$ cat src/rtl/dmem_arb_pkg.sv
// Shared types and helpers for the data-memory arbiter: core count, FSM states,
// and the active-core clamp and mask functions.
package dmem_arb_pkg;

  localparam int unsigned NCORE = 4;

  typedef enum logic [1:0] {
    IDLE,
    ISSUE,
    WAIT,
    RESP
  } state_t;

  // A core count of 0 means 1; anything above NCORE saturates.
  function automatic logic [2:0] clamp_noc(input logic [2:0] n);
    if (n == 3'd0) begin
      return 3'd1;
    end else if (n > 3'(NCORE)) begin
      return 3'(NCORE);
    end else begin
      return n;
    end
  endfunction

  function automatic logic [NCORE-1:0] core_mask(input logic [2:0] n);
    core_mask = '0;
    for (int unsigned i = 0; i < NCORE; i++) begin
      if (3'(i) < n) begin
        core_mask[i] = 1'b1;
      end
    end
  endfunction

  function automatic logic [1:0] onehot_idx(input logic [NCORE-1:0] oh);
    onehot_idx = '0;
    for (int unsigned i = 0; i < NCORE; i++) begin
      if (oh[i]) begin
        onehot_idx = 2'(i);
      end
    end
  endfunction

endpackage

$ cat src/rtl/rr_pick.sv
// Combinational round-robin selector: first eligible core at or after the
// pointer, wrapping within the active core count.
module rr_pick
  import dmem_arb_pkg::*;
(
  input  logic [NCORE-1:0] eligible,
  input  logic [1:0]       ptr,
  input  logic [2:0]       count,
  output logic [NCORE-1:0] winner,
  output logic             valid
);

  logic [2:0] start;
  logic [2:0] idx;

  always_comb begin
    // A stale pointer left over from a larger core count restarts at core 0.
    start  = ({1'b0, ptr} >= count) ? 3'd0 : {1'b0, ptr};
    winner = '0;
    valid  = 1'b0;
    idx    = '0;
    for (int unsigned k = 0; k < NCORE; k++) begin
      idx = start + 3'(k);
      if (idx >= count) begin
        idx = idx - count;
      end
      if (!valid && (3'(k) < count) && eligible[idx[1:0]]) begin
        winner[idx[1:0]] = 1'b1;
        valid            = 1'b1;
      end
    end
  end

endmodule

$ cat src/rtl/dmem_arbiter.sv
// Four-core arbiter for a single shared data-memory port, one access in flight.
// Define DMEM_ARB_FIXED_PRIO_EN for lowest-index-wins instead of round-robin.
module dmem_arbiter
  import dmem_arb_pkg::*;
#(
  parameter int DATA_W = 16,
  parameter int ADDR_W = 16,
  parameter int RD_LAT = 2
) (
  input  logic                    clk,
  input  logic                    rst,
  input  logic [2:0]              noc,
  input  logic [NCORE-1:0]        req,
  input  logic [NCORE-1:0]        we,
  input  logic [NCORE*ADDR_W-1:0] addr,
  input  logic [NCORE*DATA_W-1:0] wdata,
  output logic [NCORE-1:0]        grant,
  output logic                    dmem_en,
  output logic                    dmem_we,
  output logic [ADDR_W-1:0]       dmem_addr,
  output logic [DATA_W-1:0]       dmem_wdata,
  input  logic [DATA_W-1:0]       dmem_rdata,
  output logic [NCORE-1:0]        rd_valid,
  output logic [DATA_W-1:0]       rd_data,
  output logic                    busy
);

  state_t            state;
  logic [1:0]        win_idx;
  logic              win_we;
  logic [2:0]        cnt;
  logic [2:0]        n_now;
  logic [NCORE-1:0]  eligible;
  logic [NCORE-1:0]  pick_oh;
  logic              pick_valid;
  logic [1:0]        pick_idx;
  logic [1:0]        ptr;
  logic [ADDR_W-1:0] sel_addr;
  logic [DATA_W-1:0] sel_wdata;

`ifndef DMEM_ARB_FIXED_PRIO_EN
  logic [1:0] rr_ptr;
  logic [2:0] n_lat;

  always_comb begin
    ptr = rr_ptr;
  end
`else
  always_comb begin
    ptr = '0;
  end
`endif

  always_comb begin
    n_now    = clamp_noc(noc);
    eligible = req & core_mask(n_now);
  end

  rr_pick u_pick (
    .eligible (eligible),
    .ptr      (ptr),
    .count    (n_now),
    .winner   (pick_oh),
    .valid    (pick_valid)
  );

  always_comb begin
    pick_idx  = onehot_idx(pick_oh);
    sel_addr  = addr[pick_idx*ADDR_W +: ADDR_W];
    sel_wdata = wdata[pick_idx*DATA_W +: DATA_W];
  end

  always_ff @(posedge clk) begin
    if (rst) begin
      state      <= IDLE;
      win_idx    <= '0;
      win_we     <= 1'b0;
      cnt        <= '0;
      grant      <= '0;
      dmem_en    <= 1'b0;
      dmem_we    <= 1'b0;
      dmem_addr  <= '0;
      dmem_wdata <= '0;
      rd_valid   <= '0;
      rd_data    <= '0;
      busy       <= 1'b0;
`ifndef DMEM_ARB_FIXED_PRIO_EN
      rr_ptr     <= '0;
      n_lat      <= '0;
`endif
    end else begin
      grant    <= '0;
      dmem_en  <= 1'b0;
      dmem_we  <= 1'b0;
      rd_valid <= '0;
      case (state)
        IDLE: begin
          if (pick_valid) begin
            state      <= ISSUE;
            busy       <= 1'b1;
            win_idx    <= pick_idx;
            win_we     <= we[pick_idx];
            dmem_addr  <= sel_addr;
            dmem_wdata <= sel_wdata;
            grant      <= pick_oh;
            dmem_en    <= 1'b1;
            dmem_we    <= we[pick_idx];
`ifndef DMEM_ARB_FIXED_PRIO_EN
            n_lat      <= n_now;
`endif
          end
        end
        ISSUE: begin
`ifndef DMEM_ARB_FIXED_PRIO_EN
          // Pointer wraps against the core count latched with this winner,
          // so a noc change mid-transaction only affects the next pick.
          if (({1'b0, win_idx} + 3'd1) >= n_lat) begin
            rr_ptr <= '0;
          end else begin
            rr_ptr <= win_idx + 2'd1;
          end
`endif
          if (win_we) begin
            state <= IDLE;
            busy  <= 1'b0;
          end else if (RD_LAT == 1) begin
            state <= RESP;
          end else begin
            state <= WAIT;
            cnt   <= 3'(RD_LAT - 1);
          end
        end
        WAIT: begin
          // Leave on the step that takes the counter to zero so that RESP
          // lands exactly RD_LAT cycles after ISSUE.
          cnt <= cnt - 3'd1;
          if (cnt == 3'd1) begin
            state <= RESP;
          end
        end
        RESP: begin
          state             <= IDLE;
          busy              <= 1'b0;
          rd_data           <= dmem_rdata;
          rd_valid[win_idx] <= 1'b1;
        end
        default: begin
          state <= IDLE;
          busy  <= 1'b0;
        end
      endcase
    end
  end

endmodule

$ cat config.mk
export PLATFORM = ihp-sg13g2
export DESIGN_NAME = dmem_arbiter
export DESIGN_NICKNAME = d
export VERILOG_FILES = /design/src/rtl/dmem_arb_pkg.sv /design/src/rtl/rr_pick.sv /design/src/rtl/dmem_arbiter.sv
export SDC_FILE = /design/constraint.sdc
export NUM_CORES = 1
export LEC_CHECK = 0
export BUFFER_PORTS_ARGS = -buffer_cell sg13g2_buf_2
export CAP_MARGIN = 15
export CORE_UTILIZATION = 40
export DETAILED_ROUTE_END_ITERATION = 8
export PLACE_DENSITY = 0.67
export SYNTH_ARGS = -nofsm -noshare
export SYNTH_HDL_FRONTEND = slang
export SYNTH_SLANG_ARGS = --single-unit
$ cat constraint.sdc
create_clock -name clk -period 4.2 [get_ports clk]
set_input_delay 0.21 -clock clk [delete_from_list [all_inputs] [get_ports clk]]
set_output_delay 0.21 -clock clk [all_outputs]
set_load 0.005 [all_outputs]
# Word level (Yosys, flattened, before mapping)
# Index checks and enable logic that the tools add are counted.
# W data, S select, Z words.
# word_totals
ff_bits	72
input_bits	157
word_cells	142
# op_classes
n_addsub	10
magnitude_cmp	22
eq_ne	8
shifts	2
muxes	53
n_bitwise	7
reduce_logical	26
# op_table
cell	n
$shiftx A64 B7 Y16	2
$mux W1	22
$mux W2	11
$lt A2 B3 Y1 const B	6
$mux W4	4
$ge A3 B3 Y1	4
$logic_and A1 B1 Y1	12
$or A4 B4 Y4	3
$bmux W1 S2	5
$demux W1 S2	5
$ge A2 B1 Y1 const B	5
$mux W3	3
$ne A2 B2 Y1 const B	4
$pmux W2 S4	1
$sub A2 B2 Y2	4
$add A2 B1 Y3 const B	2
$add A2 B2 Y3 const B	2
$ge A2 B3 Y1	2
$lt A1 B3 Y1 const A	2
$lt A2 B3 Y1 const A	2
$pmux W3 S2	1
$reduce_and A2 Y1	3
$and A4 B4 Y4	1
$eq A2 B2 Y1 const B	2
15 further kinds	20

# Longest topological paths before layout
# Gate-level depths: netlist of the first run.
# logic_depth
word_depth	28
mapped_depth	17
depth_no_buf	12

# Hierarchy
# From an unflattened synthesis of the first run, not the netlist that was laid out.
# hier_totals
cells_unflattened	552
area_unflattened_um2	8420.3
# modules_own_cells
module	instances	cells_each	area_each_um2	seq_area_each_um2
dmem_arbiter	1	428	7088.7	3527.2
rr_pick	1	124	1331.6	0.0

# Worst setup path after synthesis of the first run
# Ideal clock, no wire load.
# synth_timing
kind	input to register
from	input noc[2]
to	register dmem_addr[10]
setup_ns	0.122
arrival_time_ns	1.718
slack_ns	2.360
cell_stages	15
n_path_buf	5
path_cell_list	buf_8 buf_8 nand2b_1 a22oi_1 nand2b_1 o21ai_1 nand3_1 buf_4 a221oi_1 nand4_1 buf_4 buf_8 mux2_1 o21ai_1 o21ai_1
# synth_between
elab_chain_cells	27
word_cells_on_any_way	84
# synth_lines
item	line_no	source
start: declaration	dmem_arbiter.sv:12	input logic [2:0] noc,
$gt A3 B3 Y1	dmem_arb_pkg.sv:18	end else if (n > 3'(NCORE)) begin
$mux W3	dmem_arb_pkg.sv:18	
$mux W3 (*)	dmem_arb_pkg.sv:16	if (n == 3'd0) begin
parallel branches: the longest is 24 deep, another holds $ge A2 B3 Y1	n/a	
end signal: assignment	dmem_arbiter.sv:103	dmem_addr <= sel_addr;
end: declaration	dmem_arbiter.sv:20	output logic [ADDR_W-1:0] dmem_addr,
# Mark *: on every way between the ends. The select of a mux whose other input is x is not followed.
# A chain may end at the register's enable or synchronous reset.

# Worst setup path after layout of the first run
# layout_timing
from	register rr_ptr[1] (netlist: ptr[1])
to	register dmem_wdata[11]
# layout_between
elab_chain_cells	24
word_cells_on_any_way	71
# layout_lines
item	line_no	source
start: declaration	dmem_arbiter.sv:42	logic [1:0] rr_ptr;
start signal: assignment	dmem_arbiter.sv:120	rr_ptr <= win_idx + 2'd1;
$ge A2 B3 Y1	rr_pick.sv:18	start = ({1'b0, ptr} >= count) ? 3'd0 : {1'b0, ptr};
$mux W2 (*)	rr_pick.sv:18	
parallel branches: the longest is 22 deep, another holds $add A2 B1 Y3	n/a	
end signal: assignment	dmem_arbiter.sv:104	dmem_wdata <= sel_wdata;
end: declaration	dmem_arbiter.sv:21	output logic [DATA_W-1:0] dmem_wdata,
# Marks and branches as above.

==> results of run 1 <==
## registers in the layout, summed over array words and instances (netlist names), 2 cells and up
register	cells
state	2
n_lat	3
cnt	3
win_idx	2
dmem_addr	16
dmem_wdata	16
ptr	2
rd_valid	4
grant	4
rd_data	16
## worst register-to-register path: cells and delay by family (launching register included)
| kind | cells | stage delay, ps |
|---|---|---|
| compound gates | 5 | 760 |
| buf+inv | 5 | 920 |
| mux | 1 | 190 |
| flops | 1 | 220 |
| simple gates | 4 | 790 |
## per-layer routing
layer   part of all wire (%)  vias up  GRT usage (%)  routed length, um
Metal2                    52     2307           23.4              12100
Metal4                   2.6        2         0.0134                593
Metal3                    45      132           14.6              10500
Metal5                 0.022        -              0                  5
Metal1                     -     2610              -                  -
## final timing paths
kind,endpoint,start,slack [ps]
worst max-delay path,dmem_wdata[11]$_SDFFE_PP0P_,ptr[1]$_SDFFE_PP0P_,1190
worst min-delay path,rd_data[7]$_SDFFE_PP0P_,dmem_rdata[7],90
worst max register to register,dmem_wdata[11]$_SDFFE_PP0P_,ptr[1]$_SDFFE_PP0P_,1190
worst min register to register,dmem_wdata[9]$_SDFFE_PP0P_,dmem_wdata[9]$_SDFFE_PP0P_,290
## logic make-up after synthesis
logic type      Yosys count  share of synthesized area (%)
compound gates          145                           15.8
flops                    72                           40.1
other cells               1                         0.0824
buf+inv                  60                           8.14
mux                      67                           13.8
xor+xnor                  3                          0.494
simple gates            228                           21.7
## area by class of cell
cell class                      count  share of cell area, %
Sequential cell                    72                   29.9
Inverter                           14                  0.707
Clock buffer                       17                   6.35
Clock inverter                      8                  0.369
Tie cell                           72                   4.42
Timing Repair Buffer              267                   19.7
Multi-Input combinational cell    443                   38.6
## Yosys cell counts, types with 12 or more instances
cell | instances | area [sq um]
sg13g2_o21ai_1 | 88 | 798
sg13g2_nand2_1 | 83 | 602
sg13g2_dfrbpq_1 | 72 | 3530
sg13g2_mux2_1 | 67 | 1220
sg13g2_nor2_1 | 55 | 399
sg13g2_a21oi_1 | 37 | 336
sg13g2_nor3_1 | 16 | 145
sg13g2_buf_4 | 15 | 218
sg13g2_buf_1 | 14 | 102
sg13g2_nand2b_1 | 13 | 118
sg13g2_inv_1 | 12 | 65.3
## through the flow
step | cell area [sq um] | total power [mW] | instances
final | 11800 | 2.69 | 893
after global routing | 11800 | 2.82 | 893
after CTS | 11800 | 2.71 | 893
after detailed placement | 11000 | 1.88 | 868
after global placement | 11000 | 1.87 | 868
after floorplan | 9320 | 1.66 | 647
## report_power, final
part	switching, mW	internal (mW)
combinational	0.375	0.318
clock	0.242	0.575
sequential	0.0537	1.13
total	0.670	2.02
==> results.md, run 1 <==
- The run finished, with violations left.
- The final reports fail on max-fanout violations.
- The worst endpoint required time is about 4400 ps.
- The kind of cell adding the most delay to the critical path is buffers and inverters.
- Hold repair after CTS inserted 0 buffers.
- The worst slack at placement is around 1100 ps.
- In the layout the commonest cells are 215 x sg13g2_buf_2, 88 x sg13g2_o21ai_1, 83 x sg13g2_nand2_1.
- The arrival time reported for the critical path endpoint is ~3200 ps.
- The first global-routing pass estimated between 30 and 40 mm of wire.
- The cell area after synthesis is 8810 sq um.
- The number of buffer and inverter stages on the critical path is 5.
- The routed length per placed instance is 26.0 um.
- The slowest library cell on the worst path is sg13g2_nand3_1.
- The clock insertion delay at the later pin of the skew report is ~290 ps.
- The via count of the first global-routing pass came to between 5000 and 6000.
- For this run, the number of Yosys warnings is 1.
- The max-slew violation count is 0.
- Summing all multi-input logic gate instances after layout gives around 4600 sq um.
- The first TritonRoute pass finished after 4 iterations.
- The final estimated routing congestion in global placement is about 0.61.
- The clock root buffer master is sg13g2_buf_8.
- In this run the mean area of a mapped cell was 15.3 sq um.
- The total wire length after detailed routing is 23.2 mm.
- The analysis attributes to cell leakage a power of 661 nW.
- 216 I/O pins were placed.
- Input and output buffers added on the ports amount to 215.
- The all-layer global routing usage is a little under a tenth.
- Walking the worst path, the cells encountered are buf_1 > buf_1 > buf_1 > and2_1 > a22oi_1 > nand2b_1 > o21ai_1 > nand3_1 > a221oi_1 > nand4_1 > buf_1 > buf_1 > mux2_1 > o21ai_1 > o21ai_1.
- IR analysis of the VDD net gives a maximum drop of roughly 2.6 mV.
- The fraction of final layout cells sized beyond drive strength 1 is a little over a quarter.
- The layout has ~1200 filler cells.
- In this run the deepest clock path goes through 2 buffers.
- The repair_antennas step left the layout with diodes totalling 0.
- The core outline area is approximately 21000 sq um.
- The total congestion overflow is 0.
- Setup violations remaining at the end of the flow were counted as 0.
- Entering global routing, the biggest net connects 17 pins.
- The number of gates resized after CTS was 0.
- The register clock-pin slew on the reported worst setup and hold paths is about 30 ps.
- Among the stages of the critical path, the cell type that occurs most often is sg13g2_buf_1.
- The critical path is of the reg -> reg type.
- The type of element capturing the critical path is a flop.
- The power per unit of standard cell area is between 200 and 250 nW/um^2.
- The minimum setup slack in the final design is about 1200 ps.
- For this run, the register share of the synthesized area comes to 40.1%.
- Once the clock tree was built, the setup fixing pass inserted 0 buffers.
- The number of clock buffers inserted by TritonCTS is 17.
- For this run, the leading register cell type out of synthesis is sg13g2_dfrbpq_1.
- The transition time at the pin with the least slew margin is 398 ps.
- In the final timing run, aggregate negative setup slack is 0 ps.
- The final critical-path share of the clock period is between 70% and 80%.
- The number of logic stages on the critical path including buffering is 15.
- The first routing iteration left 322 violations.
- For this run, design rule violations remaining after detail routing come to 0.
- Static timing analysis puts the maximum clock frequency at between 300 and 400 MHz.
- Across all layers, the routed design uses between 5000 and 6000 vias.
- Between clock sinks in the finished design, the worst skew comes to around 5.3 ps.
- After legalization and detailed placement, the total HPWL measured 19.2 mm.
- The shortest clock period the worst path allows after layout is ~3000 ps.
- The maximum fanout along the worst path is 8.
- The H-tree was split into 4 levels.
- The number of rows created at floorplan is 38.
- The area used by sequential logic in the layout is roughly 3500 sq um.
- Setup repair after global routing left no endpoint under its margin.
- The number of max-fanout violations in the final report is 1.
- The TritonCTS clock tree is built.
- The initial core utilization is 41.5%.
- For this floorplan the total number of well-tap instances is 0.
- The worst setup path is launched from a flop.
- The number of endpoints with negative hold slack in the final report is 0.
- On the worst path, the slowest cell contributes a delay of roughly 320 ps.
- The width of the die is ~180 um.
- The synthesized design contains 72 register bits.
- The path class of the tightest hold or removal check is in -> reg.
- The die is between 150 and 200 um tall.
- The number of nets still failing antenna checks after routing is 0.
- The synthesized instance count is 576.
- The area growth from synthesis to layout is 34.1%.
- The number of nets in the layout is around 1000.
- Across all hold checks on the routed design, the worst slack comes to 88.6 ps.
- The die area is roughly 34000 sq um.
- The depth of the most critical reg-to-reg path is 15.
- The most common cell after layout, fill and taps aside is sg13g2_buf_2.
- Max-cap violations in this run came to 0.
- For this run, the share of the core covered by cells in the final layout is between 50% and 60%.
- In the routed layout, each cell is associated on average with a via count of between 5 and 6.
- The count of unique library cells instantiated by Yosys is 36.
- The initial antenna violation count was 0.
- The number of cells traversed by the worst hold path is 3.
- Measured against its own limit, the worst slew margin works out to a little over four fifths.
- The total clock sinks is 72.
(Power assumes the default switching activity.)
==> inputs of run 2 (changes only) <==
Settings changed: PLACE_DENSITY 0.67 to 0.7.
Clock period 4.2 ns to 2.6 ns, I/O delays scaled along.
==> results.md, run 2 (synthesized netlist as in run 1, its figures left out) <==
- The flow ran to the end, but the final reports show violations.
- The checks that failed: max-fanout violations.
- Setup repair after global routing left no endpoint under its margin.
- The final critical-path share of the clock period was 90.5% (+19 points).
- The all-layer global routing usage is 9.09% (-0.17 points).
- STA classifies the critical path endpoint as a flop.
- The via density per instance is 5.37 (-5.0%).
- The worst endpoint required time is 2760 ps (-1600 ps).
- The number of port buffers came to 215 (unchanged).
- The maximum frequency from static timing analysis is 425 MHz (+28%).
- The shortest clock period the worst path allows after layout is 2350 ps (-657 ps).
- The initial antenna violation count came to 0 (unchanged).
- The worst setup path startpoint is ptr[1]$_SDFFE_PP0P_.
- The maximum count of clock buffers along a single path is 2 (unchanged).
- The number of endpoints with negative hold slack in the final report came to 0 (unchanged).
- The growth of design area from synthesis to finish is 37.5%.
- The initial core utilization is 41.5% (unchanged).
- The final instance count without filler cells is 917 (+2.7%).
- The depth of the most critical reg-to-reg path was 14 (-1).
- The vertical die dimension is 183 um (unchanged).
- The library cell used most frequently in the layout, excluding fill and tap cells, is sg13g2_buf_2.
- The post-placement cell count was 885 (+2.0%).
- The total congestion overflow is 0 (unchanged).
- The deepest level of the CTS H-tree is 4 (unchanged).
- The transition time at the pin with the least slew margin came to 323 ps (-74.9 ps).
- The number of nets still failing antenna checks after routing is 0 (unchanged).
- The number of rows created at floorplan is 38 (unchanged).
- The worst slack at placement is 227 ps (-908 ps).
- The startpoint of the worst register-to-register path is ptr[1]$_SDFFE_PP0P_.
- The number of top-level pins is 216 (unchanged).
- The routed length per placed instance is 25.0 um (-3.8%).
- The Metal3 usage in global routing was 15.3% (+0.67 points).
- The core outline area came to 21200 sq um (unchanged).
- The maximum fanout along the worst path is 8 (unchanged).
- The worst slew margin relative to its limit came to 87.1% (+3.0 points).
- The critical register-to-register path endpoint is dmem_addr[3]$_SDFFE_PP0P_.
- The most critical setup path has its endpoint at dmem_addr[3]$_SDFFE_PP0P_.
- The count of final setup violators was 0 (unchanged).
- The register clock-pin slew on the reported worst setup and hold paths came to 30 ps (about the same).
- The clock root buffer master is sg13g2_buf_8.
- The detailed-route via count is 4926 (-2.5%).
- TritonCTS built the clock tree.
- The Metal2 layer wirelength in the final routing is 11.6 mm (-4.1%).
- The design area was 12100 sq um (+2.5%).
- The antenna diode count came to 0 (unchanged).
- The category of the critical setup timing path is reg -> reg.
- The count of inserted tapcells is 0 (unchanged).
- The number of clock buffers inserted by TritonCTS is 17 (unchanged).
- The kind of launch point of the worst setup path is a flop.
- The most congested layer reported by global routing is Metal2.
- The worst clock skew is 5.71 ps (+0.425 ps).
- The largest net degree at the start of global routing is 17 (unchanged).
- The post-placement cell area is 11200 sq um (+1.6%).
- The arrival time reported for the critical path endpoint was 2510 ps (-660 ps).
- The Metal4 demand-to-capacity share in global routing is 0.0267% (+0.013 points).
- The number of max-fanout violations in the final report was 1 (unchanged).
- The total setup buffers inserted after CTS came to 0 (unchanged).
- The total clock sinks is 72 (unchanged).
- The first-pass GRT wire length is 34.9 mm (-1.9%).
- The total wire length after detailed routing is 22.9 mm (-1.2%).
- The width of the die is 183 um (unchanged).
- The max-slew violation count came to 0 (unchanged).
- The total leakage power was 641 nW (-3.1%).
- The post-route DRC violation count is 0 (unchanged).
- The worst voltage drop across the vdd grid was 5.92 mV (+130%).
- The power per unit of standard cell area is 364 nW/um^2 (+60%).
- The largest registers in the layout are dmem_addr x16, dmem_wdata x16, rd_data x16.
- The type of the worst min-delay path is in -> reg.
- The number of nets in the layout is 1068 (+2.3%).
- The via count of the first global-routing pass is 5213 (-0.15%).
- The fraction of Metal2 tracks used by global routing is 21.7% (-1.6 points).
- The clock insertion delay at the later pin of the skew report came to 290 ps (about the same).
- The iteration-0 DRC count of the detailed router came to 304 (-5.6%).
- The count of max-cap constraint violations is 0 (unchanged).
- The final estimated routing congestion in global placement came to 0.617 (+0.82%).
- The end-of-flow core utilization is 57.0% (+1.4 points).
- The total length of routed Metal4 wires is 437 um (-26%).
- The detailed placer's ending HPWL is 19.0 mm (-0.82%).
- In the layout the commonest cells are 224 x sg13g2_buf_2, 88 x sg13g2_o21ai_1, 83 x sg13g2_nand2_1.
- The number of detailed-routing iterations run before antenna repair is 4 (unchanged).
- The register-to-register path setup slack is 250 ps (-940 ps).
- The total Metal3 wirelength after detailed routing is 10.9 mm (+3.6%).
- The die area was 33600 sq um (unchanged).
- The aggregate negative setup slack is 0 ps (unchanged).
- The fraction of final layout cells sized beyond drive strength 1 came to 28.1% (+0.70 points).
- The minimum setup slack in the final design was 248 ps (-943 ps).
[run 2: changes by cell type in the layout (fill, tap and decap cells not counted), sizes merged]
cell         change
dlygate4sd3      +7
buf             +17
[run 2: timing repair]
item / in CTS / in global routing
resized for setup: 0 / 4
endpoints found under the setup margin: 0 / 19
hold buffers: 6 / 1
endpoints found under the hold margin: 6 / 1
[run 2: report_power, final]
| group | internal [mW] | switching (mW) | total, mW |
|---|---|---|---|
| sequential | 1.82 | 0.0875 | 1.91 |
| combinational | 0.558 | 0.609 | 1.17 |
| clock | 0.928 | 0.400 | 1.33 |
| total | 3.31 | 1.10 | 4.41 |
[run 2: area by class of cell]
class,count,area [sq um]
clock buffers,17,749
multi-input cells,443,4560
inverters,14,83.5
clock inverters,8,43.5
tie cells,72,523
fillers,1229,9130
repair buffers,291,2620
flip-flops and latches,72,3530
[run 2: worst min path at each step]
| stage | end | from | slack [ps] | depth (start not counted) |
|---|---|---|---|---|
| finish | rd_data[9]$_SDFFE_PP0P_ | dmem_rdata[9] | 20 | 3 |
| global route | rd_data[9]$_SDFFE_PP0P_ | dmem_rdata[9] | 7 | 3 |
| CTS | rd_data[0]$_SDFFE_PP0P_ | dmem_rdata[0] | 2 | 3 |
| detailed placement | dmem_addr[3]$_SDFFE_PP0P_ | dmem_addr[3]$_SDFFE_PP0P_ | 280 | 2 |
| global placement | dmem_addr[3]$_SDFFE_PP0P_ | dmem_addr[3]$_SDFFE_PP0P_ | 270 | 2 |
| floorplan | rd_data[0]$_SDFFE_PP0P_ | dmem_rdata[0] | 240 | 2 |
[run 2: critical path, stage by stage, from the launching register on]
cell and delay (ps):
sg13g2_dfrbpq_1 200, sg13g2_buf_1 140, sg13g2_buf_1 150, sg13g2_nand2b_1 170, sg13g2_o21ai_1 130, sg13g2_o21ai_1 80
sg13g2_o21ai_1 90, sg13g2_nand3_1 200, sg13g2_a221oi_1 230, sg13g2_and2_1 180, sg13g2_and2_1 200, sg13g2_buf_8 130
sg13g2_buf_2 130, sg13g2_o21ai_1 100, sg13g2_o21ai_1 100
[run 2: per-layer routing]
metal,up-vias,part of all wire [%]
Metal1,2641,-
Metal2,2206,51
Metal3,79,47
Metal4,0,1.9
Metal5,-,0
[run 2: per-stage QoR]
stage	hold WS (ps)	total power [mW]
after floorplan	236	2.68
after global placement	270	3.07
after detailed placement	276	3.08
after CTS	1.65	4.44
after global routing	6.84	4.62
final	18.7	4.41
